File: config.mk
export PLATFORM = asap7
export DESIGN_NAME = pat_tx_flat
export DESIGN_NICKNAME = d
export VERILOG_FILES = /design/src/rtl/pat_pkg.sv /design/src/rtl/pat_tx_if.sv /design/src/rtl/pat_shreg.sv /design/src/rtl/pat_tx.sv /design/src/flat_wrapper.sv
export SDC_FILE = /design/constraint.sdc
export NUM_CORES = 1
export LEC_CHECK = 0
export BUFFER_PORTS_ARGS = -buffer_cell BUFx2_ASAP7_75t_R
export CELL_PAD_IN_SITES_DETAIL_PLACEMENT = 1
export CELL_PAD_IN_SITES_GLOBAL_PLACEMENT = 2
export CORE_MARGIN = 1
export CORE_UTILIZATION = 40
export CORNER = BC
export DETAILED_ROUTE_END_ITERATION = 12
export PLACE_DENSITY_LB_ADDON = 0.15
export REMOVE_ABC_BUFFERS = 1
export SETUP_SLACK_MARGIN = 5.0
export SLEW_MARGIN = 20
export SYNTH_ARGS = -nofsm -noshare
export SYNTH_HDL_FRONTEND = slang
export SYNTH_SLANG_ARGS = --single-unit
File: constraint.sdc
# times in ps, capacitances in fF
create_clock -name mclk -period 320 [get_ports mclk]
set_clock_uncertainty 10 [all_clocks]
set_input_delay 80 -clock mclk [delete_from_list [all_inputs] [get_ports mclk]]
set_output_delay 80 -clock mclk [all_outputs]
set_load 0.5 [all_outputs]
File: src/rtl/pat_pkg.sv
// Shared definitions for the serial pattern transmitter.
// Holds the 4-bit state encodings used across the detector/transmitter family,
// the default widths, the registered-output bundle type and a small state helper.
package pat_pkg;

    localparam int PAT_W_DEF   = 8;
    localparam int CNT_W_DEF   = 4;
    localparam int GAP_LEN_DEF = 1;

    typedef logic [3:0] state_t;

    localparam state_t ST_IDLE  = 4'd1;
    localparam state_t ST_SHIFT = 4'd2;
    localparam state_t ST_GAP   = 4'd3;
    localparam state_t ST_DONE  = 4'd4;

    // Output bundle, kept together so all four outputs come from one register.
    typedef struct packed {
        logic a_out;
        logic a_vld;
        logic busy;
        logic done;
    } pat_out_t;

    // True for the states in which a transfer is in progress.
    function automatic logic st_active(input state_t st);
        return (st == ST_SHIFT) || (st == ST_GAP);
    endfunction

endpackage

File: src/rtl/pat_tx_if.sv
// Pattern transmitter bus.
// master: drives start/abort/pat_in/rpt_in and observes the serial side.
// slave : the transmitter; receives the request, drives a_out/a_vld/busy/done.
interface pat_tx_if
    import pat_pkg::*;
#(
    parameter int PAT_W = PAT_W_DEF,
    parameter int CNT_W = CNT_W_DEF
);
    logic             start;
    logic             abort;
    logic [PAT_W-1:0] pat_in;
    logic [CNT_W-1:0] rpt_in;
    logic             a_out;
    logic             a_vld;
    logic             busy;
    logic             done;

    modport master (
        output start, abort, pat_in, rpt_in,
        input  a_out, a_vld, busy, done
    );

    modport slave (
        input  start, abort, pat_in, rpt_in,
        output a_out, a_vld, busy, done
    );
endinterface

File: src/rtl/pat_shreg.sv
// Rotate-left pattern register.
// Ports: clk, rst (sync, active-high), load (capture din), shift_en (rotate by 1),
//        din (pattern), msb (current top bit), nxt_bit (bit that becomes msb after a rotate).
// Rotating rather than shifting keeps the pattern intact for repetitions.
module pat_shreg #(
    parameter int PAT_W = 8
) (
    input  logic             clk,
    input  logic             rst,
    input  logic             load,
    input  logic             shift_en,
    input  logic [PAT_W-1:0] din,
    output logic             msb,
    output logic             nxt_bit
);
    logic [PAT_W-1:0] shreg_r;

    // Pattern storage: load has priority over rotation.
    always_ff @(posedge clk) begin
        if (rst) begin
            shreg_r <= {PAT_W{1'b0}};
        end else if (load) begin
            shreg_r <= din;
        end else if (shift_en) begin
            shreg_r <= {shreg_r[PAT_W-2:0], shreg_r[PAT_W-1]};
        end else begin
            shreg_r <= shreg_r;
        end
    end

    assign msb     = shreg_r[PAT_W-1];
    assign nxt_bit = shreg_r[PAT_W-2];

endmodule

File: src/rtl/pat_tx.sv
// Serial pattern transmitter: captures a pattern and repeat count on start,
// shifts the pattern out MSB-first with a valid qualifier, optionally separated
// by GAP_LEN idle cycles between repetitions, then pulses done.
// Ports: mclk (clock), mreset (sync, active-high), bus (pat_tx_if.slave:
//        start, abort, pat_in, rpt_in in; a_out, a_vld, busy, done out).
// All outputs are registered from the next-state decode, so they change only
// on mclk and line up with the state the FSM is entering.
module pat_tx
    import pat_pkg::*;
#(
    parameter int PAT_W   = PAT_W_DEF,
    parameter int CNT_W   = CNT_W_DEF,
    parameter int GAP_LEN = GAP_LEN_DEF
) (
    input  logic mclk,
    input  logic mreset,
    pat_tx_if.slave bus
);
    localparam int BIT_W = $clog2(PAT_W);
    localparam int GAP_W = (GAP_LEN > 1) ? $clog2(GAP_LEN) : 1;

    localparam logic [BIT_W-1:0] BIT_ZERO = {BIT_W{1'b0}};
    localparam logic [BIT_W-1:0] BIT_ONE  = BIT_W'(1'b1);
    localparam logic [BIT_W-1:0] BIT_LAST = BIT_W'(PAT_W - 1);
    localparam logic [CNT_W-1:0] CNT_ZERO = {CNT_W{1'b0}};
    localparam logic [CNT_W-1:0] CNT_ONE  = CNT_W'(1'b1);
    localparam logic [GAP_W-1:0] GAP_ZERO = {GAP_W{1'b0}};
    localparam logic [GAP_W-1:0] GAP_ONE  = GAP_W'(1'b1);
    // With GAP_LEN=0 the GAP state is never entered, so this value is unused.
    localparam logic [GAP_W-1:0] GAP_LAST = GAP_W'((GAP_LEN > 0) ? GAP_LEN - 1 : 0);

    state_t           state_r, state_s;
    logic [BIT_W-1:0] bit_cnt_r, bit_cnt_s;
    logic [CNT_W-1:0] rpt_cnt_r, rpt_cnt_s;
    logic [GAP_W-1:0] gap_cnt_r, gap_cnt_s;
    logic             load_s, shift_s;
    logic             msb_s, nxt_bit_s;
    pat_out_t         out_s, out_r;

    pat_shreg #(.PAT_W(PAT_W)) u_shreg (
        .clk      (mclk),
        .rst      (mreset),
        .load     (load_s),
        .shift_en (shift_s),
        .din      (bus.pat_in),
        .msb      (msb_s),
        .nxt_bit  (nxt_bit_s)
    );

    // Next-state and counter logic; abort beats normal progress in SHIFT/GAP.
    always_comb begin
        state_s   = state_r;
        bit_cnt_s = bit_cnt_r;
        rpt_cnt_s = rpt_cnt_r;
        gap_cnt_s = gap_cnt_r;
        load_s    = 1'b0;
        shift_s   = 1'b0;
        case (state_r)
            ST_IDLE: begin
                if (bus.start) begin
                    load_s    = 1'b1;
                    rpt_cnt_s = bus.rpt_in;
                    bit_cnt_s = BIT_ZERO;
                    gap_cnt_s = GAP_ZERO;
                    state_s   = ST_SHIFT;
                end else begin
                    state_s   = ST_IDLE;
                end
            end
            ST_SHIFT: begin
                if (bus.abort) begin
                    state_s = ST_IDLE;
                end else begin
                    shift_s = 1'b1;
                    if (bit_cnt_r == BIT_LAST) begin
                        bit_cnt_s = BIT_ZERO;
                        if (rpt_cnt_r != CNT_ZERO) begin
                            rpt_cnt_s = rpt_cnt_r - CNT_ONE;
                            gap_cnt_s = GAP_ZERO;
                            // Without a gap the next repetition follows immediately.
                            if (GAP_LEN > 0) begin
                                state_s = ST_GAP;
                            end else begin
                                state_s = ST_SHIFT;
                            end
                        end else begin
                            state_s = ST_DONE;
                        end
                    end else begin
                        bit_cnt_s = bit_cnt_r + BIT_ONE;
                    end
                end
            end
            ST_GAP: begin
                if (bus.abort) begin
                    state_s = ST_IDLE;
                end else if (gap_cnt_r == GAP_LAST) begin
                    state_s = ST_SHIFT;
                end else begin
                    gap_cnt_s = gap_cnt_r + GAP_ONE;
                end
            end
            ST_DONE: begin
                state_s = ST_IDLE;
            end
            default: begin
                state_s   = ST_IDLE;
                bit_cnt_s = BIT_ZERO;
                rpt_cnt_s = CNT_ZERO;
                gap_cnt_s = GAP_ZERO;
            end
        endcase
    end

    // Output decode of the state being entered; a_out tracks the register's next msb.
    always_comb begin
        out_s      = pat_out_t'(4'b0000);
        out_s.busy = st_active(state_s);
        if (state_s == ST_SHIFT) begin
            out_s.a_vld = 1'b1;
            if (load_s) begin
                out_s.a_out = bus.pat_in[PAT_W-1];
            end else if (shift_s) begin
                out_s.a_out = nxt_bit_s;
            end else begin
                out_s.a_out = msb_s;
            end
        end else if (state_s == ST_DONE) begin
            out_s.done = 1'b1;
        end else begin
            out_s.a_vld = 1'b0;
        end
    end

    // State, counters and output register with synchronous reset.
    always_ff @(posedge mclk) begin
        if (mreset) begin
            state_r   <= ST_IDLE;
            bit_cnt_r <= BIT_ZERO;
            rpt_cnt_r <= CNT_ZERO;
            gap_cnt_r <= GAP_ZERO;
            out_r     <= pat_out_t'(4'b0000);
        end else begin
            state_r   <= state_s;
            bit_cnt_r <= bit_cnt_s;
            rpt_cnt_r <= rpt_cnt_s;
            gap_cnt_r <= gap_cnt_s;
            out_r     <= out_s;
        end
    end

    assign bus.a_out = out_r.a_out;
    assign bus.a_vld = out_r.a_vld;
    assign bus.busy  = out_r.busy;
    assign bus.done  = out_r.done;

endmodule

File: src/flat_wrapper.sv
// flat-port wrapper written by rule: the top's interface ports become plain ports
module pat_tx_flat import pat_pkg::*;
#(
    parameter int PAT_W   = PAT_W_DEF,
    parameter int CNT_W   = CNT_W_DEF,
    parameter int GAP_LEN = GAP_LEN_DEF
)
  (mclk, mreset, bus_start, bus_abort, bus_pat_in, bus_rpt_in, bus_a_out, bus_a_vld, bus_busy, bus_done);
  pat_tx_if #(.PAT_W(PAT_W), .CNT_W(CNT_W)) bus_i ();
  input  logic mclk;
  input  logic mreset;
  input wire logic [$bits(bus_i.start)-1:0] bus_start;
  input wire logic [$bits(bus_i.abort)-1:0] bus_abort;
  input wire logic [$bits(bus_i.pat_in)-1:0] bus_pat_in;
  input wire logic [$bits(bus_i.rpt_in)-1:0] bus_rpt_in;
  output wire logic [$bits(bus_i.a_out)-1:0] bus_a_out;
  output wire logic [$bits(bus_i.a_vld)-1:0] bus_a_vld;
  output wire logic [$bits(bus_i.busy)-1:0] bus_busy;
  output wire logic [$bits(bus_i.done)-1:0] bus_done;
  assign bus_i.start = bus_start;
  assign bus_i.abort = bus_abort;
  assign bus_i.pat_in = bus_pat_in;
  assign bus_i.rpt_in = bus_rpt_in;
  assign bus_a_out = bus_i.a_out;
  assign bus_a_vld = bus_i.a_vld;
  assign bus_busy = bus_i.busy;
  assign bus_done = bus_i.done;
  pat_tx #(.PAT_W(PAT_W), .CNT_W(CNT_W), .GAP_LEN(GAP_LEN)) u_core (.mclk(mclk), .mreset(mreset), .bus(bus_i));
endmodule
==> results_dict.tcl, run 1 <==
set metrics [dict create \
    grt_usage_pct 5.235 \
    synth.area.top_cells "DFFHQNx1, AND2x4, OA211x2, AOI211x1, NAND2x1" \
    maxSlewViolCount 0 \
    io_buffer_count 19 \
    path_cells "INVx1 > BUFx2" \
    m4WireLength_um 15 \
    holdCritPathClass "in2reg" \
    status "finished clean" \
    min_period_ps 246.2 \
    gp_congestion 0.4943 \
    synthSimpleGateAreaFrac_pct 29.92 \
    whs_ps 42.04 \
    yosys_warnings 1 \
    ys_types 32 \
    numClockSinks 21 \
    synth_adder_area_share_pct 0 \
    cts_resized 0 \
    crit_path_max_fanout 11 \
    synth_top_area_cell "DFFHQNx1" \
    worstMarginPinSlew_ps 89.31 \
    synth_compound_area_share_pct 24.55 \
    vias_per_cell 5.974 \
    grt_overflow 0 \
    stdcell_area_um2 19.81 \
    grt_first_pass_wirelength_um 509 \
    postCtsSetupBuffers 0 \
    start_util_pct 41.33 \
    postCtsHoldBufs 0 \
    firstDrtPassIters 3 \
    maxCapViolCount 0 \
    synth-xor-area-share_pct 1.818 \
    drc_errors 0 \
    drive_above_1_share_pct 38.89 \
    vdd_drop_max_uv 2213 \
    fin_tns_setup_ps 0 \
    cts_htree_levels 1 \
    end_kind "output port" \
    m2_length_um 125 \
    clk_path_buf_depth 2 \
    cts_inserted_buffers 3 \
    fin_nets 161 \
    drt_iter0_markers 20 \
    max_clock_freq_ghz 4.062 \
    die_w_um 8.641 \
    wl_per_cell_um 1.609 \
    grt_max_degree 17 \
    synth_top_area_share_pct 34.71 \
    path_clk_slew_ps 29 \
    areaGrowthSynthToFinish_pct 12.31 \
    synth_area_per_cell_um2 0.1368 \
    cts_tree "built" \
    synth_comb_area_leader "simple AND/OR/NAND/NOR gates" \
    antenna_cells 0 \
    ys_async_sr_fraction_pct 0 \
    syn_inst 129 \
    rows 24 \
    root_buffer "BUFx2" \
    dr_wl_m3_um 158 \
    coreArea_um2 42.69 \
    finalSetupViolations 0 \
    crit_type "reg2out" \
    relSlewSlack_pct 72.09 \
    synth.cell_area_um2 17.64 \
    dr_total_vias 1147 \
    wl_um 309 \
    clk_latency_ps 35 \
    critPathArrivalTime_ps 156 \
    ys_ff_latch 21 \
    chipHeight_um 8.641 \
    powerDensity_mw_per_mm2 12370 \
    timing.final.crit_share_pct 76.93 \
    cp-start-kind "register" \
    worst_path_max_delay_cell "DFFHQNx1" \
    max_stage_delay_ps 69 \
    p_leak_nw 11.89 \
    grt_pass1_vias 1225 \
    rsz0062_at_grt "no" \
    hpwl_um 227.2 \
    yosysSeqAreaShare_pct 34.71 \
    hold_viol 0 \
    dieArea_um2 74.67 \
    required_ps 230 \
    synth_flop_cell "DFFHQNx1" \
    place_area_um2 19.36 \
    io_pins 20 \
    antenna_left 0 \
]
## final cells by class
class / instances / area (um2)
Timing Repair Buffer: 19 / 1.385
Fill cell: 284 / 22.88
Multi-Input combinational cell: 88 / 9.929
Clock buffer: 4 / 0.4520
Tap cell: 48 / 1.400
Sequential cell: 21 / 6.124
Inverter: 12 / 0.5249
## power breakdown
part | switching (W) | internal [W]
Sequential | 0.00000936 | 0.000109
Clock | 0.0000326 | 0.0000340
Combinational | 0.0000267 | 0.0000337
Total | 0.0000686 | 0.000176
## final timing paths
| check | start | to | slack [ps] | cells after the start |
|---|---|---|---|---|
| max reg2reg | u_core.bus.busy$_SDFF_PP0_ | u_core.rpt_cnt_r[0]$_SDFFE_PP0P_ | 100 | 5 |
| max | u_core.bus.busy$_SDFF_PP0_ | bus_busy | 74 | 2 |
| min reg2reg | u_core.u_shreg.shreg_r[1]$_SDFFE_PP0P_ | u_core.u_shreg.shreg_r[2]$_SDFFE_PP0P_ | 43 | 2 |
| min | mreset | u_core.bit_cnt_r[2]$_SDFFE_PP0P_ | 42 | 2 |
## per-stage QoR
stage               setup WS, ps  utilization (%)  total power, W  std cells
detailed placement         82.99            45.36       0.0001825        188
global route               68.25            46.41       0.0002527        192
finish                     73.83            46.41       0.0002451        192
CTS                        73.00            46.41       0.0002468        192
floorplan                  117.0                -       0.0001715        121
global placement           84.96            45.36       0.0001820        188
## cells in the mapped netlist, types with 3 or more instances
cell type	number
OA211x2	8
AOI21x1	4
OA21x2	3
AO32x1	5
AND2x2	5
INVx1	12
AND3x1	7
DFFHQNx1	21
AO21x1	7
NAND2x1	10
OR3x1	5
BUFx2	3
AOI211x1	5
AND2x4	8
BUFx6f	4
## kinds of logic (layout without fill, tap and decap cells)
group | after synthesis | count (layout)
XOR/XNOR | 2 | 2
flip-flops | 21 | 21
AND/OR/NAND/NOR | 50 | 50
AO/OA/AOI/OAI | 36 | 36
buffers and inverters | 20 | 35
## layer usage
| metal | up-vias | share of wire [%] | global-route usage [%] |
|---|---|---|---|
| M4 | 14 | 4.9 | 1.633 |
| M1 | 490 | - | - |
| M6 | 0 | 0 | 0 |
| M3 | 26 | 51 | 10.65 |
| M7 | - | 0 | 0 |
| M2 | 617 | 40 | 11.02 |
| M5 | 0 | 3.2 | 2.052 |
## cells in the final DEF, fill, tap and decap left out, drive strengths merged
cell type	instances
NOR3	1
OA211	8
AND5	2
AO221	1
AOI211	5
NAND2	11
BUF	23
NOR2	3
AO22	1
OR4	2
AND3	8
OAI21	1
AO32	5
NAND3	1
AND2	13
INV	12
AND4	3
OR2	1
OA21	3
AOI21	4
DFFHQN	21
OAI22	1
OR3	5
XNOR2	2
AO21	7
## registers in the layout, summed over array words and instances, names as in the netlist
| name | cells |
|---|---|
| u_core.u_shreg.shreg_r | 8 |
| u_core.state_r | 2 |
| u_core.rpt_cnt_r | 4 |
| u_core.bus.busy | 1 |
| u_core.bus.a_vld | 1 |
| u_core.bus.a_out | 1 |
| u_core.bit_cnt_r | 3 |
| u_core.bus.done | 1 |
## critical path: cells and delay by family, from the launching register on
| family | cells | cell delay, ps |
|---|---|---|
| DFF | 1 | 69 |
| buffers and inverters | 2 | 50 |
No activity file was read; power rests on OpenSTA's default activity.
==> run 2, diff against run 1 <==
--- a/config.mk
+++ b/config.mk
@@ -9,7 +9,7 @@
 export CELL_PAD_IN_SITES_DETAIL_PLACEMENT = 1
 export CELL_PAD_IN_SITES_GLOBAL_PLACEMENT = 2
 export CORE_MARGIN = 1
-export CORE_UTILIZATION = 40
+export CORE_UTILIZATION = 37
 export CORNER = BC
 export DETAILED_ROUTE_END_ITERATION = 12
 export PLACE_DENSITY_LB_ADDON = 0.15
==> constraint.sdc (replaced) <==
# times in ps, capacitances in fF
create_clock -name mclk -period 240 [get_ports mclk]
set_clock_uncertainty 10 [all_clocks]
set_input_delay 60 -clock mclk [delete_from_list [all_inputs] [get_ports mclk]]
set_output_delay 60 -clock mclk [all_outputs]
set_load 0.5 [all_outputs]
==> results_dict.tcl, run 2 (synthesis gave the netlist of run 1 again) <==
set metrics [dict create \
    status "finished clean" \
    hpwl_um 243.6 \
    final_common_cell "BUFx2" \
    root_buffer "BUFx2" \
    wl_per_cell_um 1.621 \
    layout_common_cells "BUFx2, DFFHQNx1, INVx1" \
    firstDrtPassIters 3 \
    cts_tree "built" \
    worst_path_max_delay_cell "DFFHQNx1" \
    path_cells "INVx1 > BUFx2" \
    dr_total_vias 1178 \
    largest_registers "u_core.u_shreg.shreg_r x8, u_core.rpt_cnt_r x4, u_core.bit_cnt_r x3" \
    power.switching_w 0.00009100 \
    relSlewSlack_pct 81.88 \
    maxSlewViolCount 0 \
    antenna_cells 0 \
    pwr-share-seq_pct 47.4 \
    m2_length_um 154 \
    areaGrowthSynthToFinish_pct 14.63 \
    gp_congestion 0.4863 \
    die_w_um 8.905 \
    pwr-share-comb_pct 26.1 \
    cp-start-kind "register" \
    drive_above_1_share_pct 40.54 \
    required_ps 170 \
    worstMarginPinSlew_ps 57.97 \
    cts_resized 0 \
    largest_reg_flops 8 \
    drc_errors 0 \
    dr_wl_m3_um 134 \
    fillers 297 \
    grt_usage_pct 5.382 \
    max_stage_delay_ps 62 \
    finalSetupViolations 0 \
    drt_iter0_markers 32 \
    grt_max_degree 17 \
    cts_htree_levels 1 \
    io_pins 20 \
    postCtsSetupBuffers 0 \
    rsz0062_at_grt "no" \
    chipHeight_um 8.905 \
    place_ws_ps 33.54 \
    fin_nets 165 \
    grt_overflow 0 \
    holdCritPathClass "in2reg" \
    p_total_w 0.0003282 \
    m3_usage_pct 9.224 \
    vias_per_cell 5.949 \
    grtUsagem2_pct 13.23 \
    regMostFlops "u_core.u_shreg.shreg_r" \
    p_sw_share_pct 27.73 \
    maxCapViolCount 0 \
    path_clk_slew_ps 28 \
    rows 25 \
    dieArea_um2 79.30 \
    antenna_left 0 \
    io_buffer_count 19 \
    crit_path_max_fanout 8 \
    p_int_w 0.0002371 \
    fin_tns_setup_ps 0 \
    postCtsHoldBufs 0 \
    clk_latency_ps 35 \
    numClockSinks 21 \
    p_clk_share_pct 26.4 \
    min_period_ps 211.3 \
    critical-path-top-delay-family "flip-flops" \
    cts_inserted_buffers 3 \
    postLayoutSetupSlackWorst_ps 28.70 \
    crit_type "reg2out" \
    start_util_pct 38.11 \
    p_leak_nw 12.32 \
    wl_um 321 \
    max_clock_freq_ghz 4.733 \
    coreArea_um2 46.29 \
    powerDensity_mw_per_mm2 16230 \
    m4WireLength_um 21 \
    hold_viol 0 \
    critPathArrivalTime_ps 141 \
    clk_path_buf_depth 2 \
    busiest_layer "M2" \
    grt_pass1_vias 1202 \
    crit_buf_inv 2 \
    end_kind "output port" \
    vdd_drop_max_uv 2466 \
    timing.final.crit_share_pct 88.04 \
    grtUsagem4_pct 1.941 \
    grt_first_pass_wirelength_um 543 \
]
==> run 2: changes by cell type in the layout (fill, tap and decap cells not counted), sizes merged <==
cell | before | now
BUF | 23 | 27
==> run 2: power groups by stage <==
stage / sequential, W / clock, W / combinational (W)
floorplan: 0.000161 / 0 / 0.0000677
detailed placement: 0.000161 / 0 / 0.0000857
finish: 0.000156 / 0.0000868 / 0.0000858
global placement: 0.000160 / 0 / 0.0000849
global route: 0.000156 / 0.0000920 / 0.0000896
CTS: 0.000156 / 0.0000891 / 0.0000860
==> run 2: cell type report <==
| class | instances | area, um2 | share of cell area, % |
|---|---|---|---|
| clock buffer | 4 | 0.4520 | 2.235 |
| sequential | 21 | 6.124 | 30.28 |
| timing repair buffer | 23 | 1.735 | 8.580 |
| inverter | 12 | 0.5249 | 2.596 |
| multi-input combinational | 88 | 9.929 | 49.10 |
| tap | 50 | 1.458 | 7.210 |
==> run 2: per-stage QoR <==
step | util [%] | instances | instance area, um2 | hold slack, ps
after detailed placement | 42.71 | 194 | 19.77 | 41.31
after CTS | 43.69 | 198 | 20.22 | 21.26
after floorplan | - | 121 | 16.58 | 39.42
after global placement | 42.71 | 194 | 19.77 | 40.35
after global routing | 43.69 | 198 | 20.22 | 21.42
final | 43.69 | 198 | 20.22 | 21.84
==> run 2: worst paths after layout <==
kind	from	endpoint	slack, ps	cells past startpoint
max reg2reg	u_core.bus.busy$_SDFF_PP0_	u_core.rpt_cnt_r[2]$_SDFFE_PP0P_	37	5
max	u_core.bus.busy$_SDFF_PP0_	bus_busy	29	2
min reg2reg	u_core.u_shreg.shreg_r[1]$_SDFFE_PP0P_	u_core.u_shreg.shreg_r[2]$_SDFFE_PP0P_	42	2
min	mreset	u_core.bit_cnt_r[2]$_SDFFE_PP0P_	22	2
==> run 2: layer usage <==
| metal | up-vias | part of all wire [%] |
|---|---|---|
| M4 | 14 | 6.5 |
| M2 | 623 | 48 |
| M5 | 0 | 3.7 |
| M7 | - | 0 |
| M6 | 0 | 0 |
| M1 | 498 | - |
| M3 | 43 | 42 |
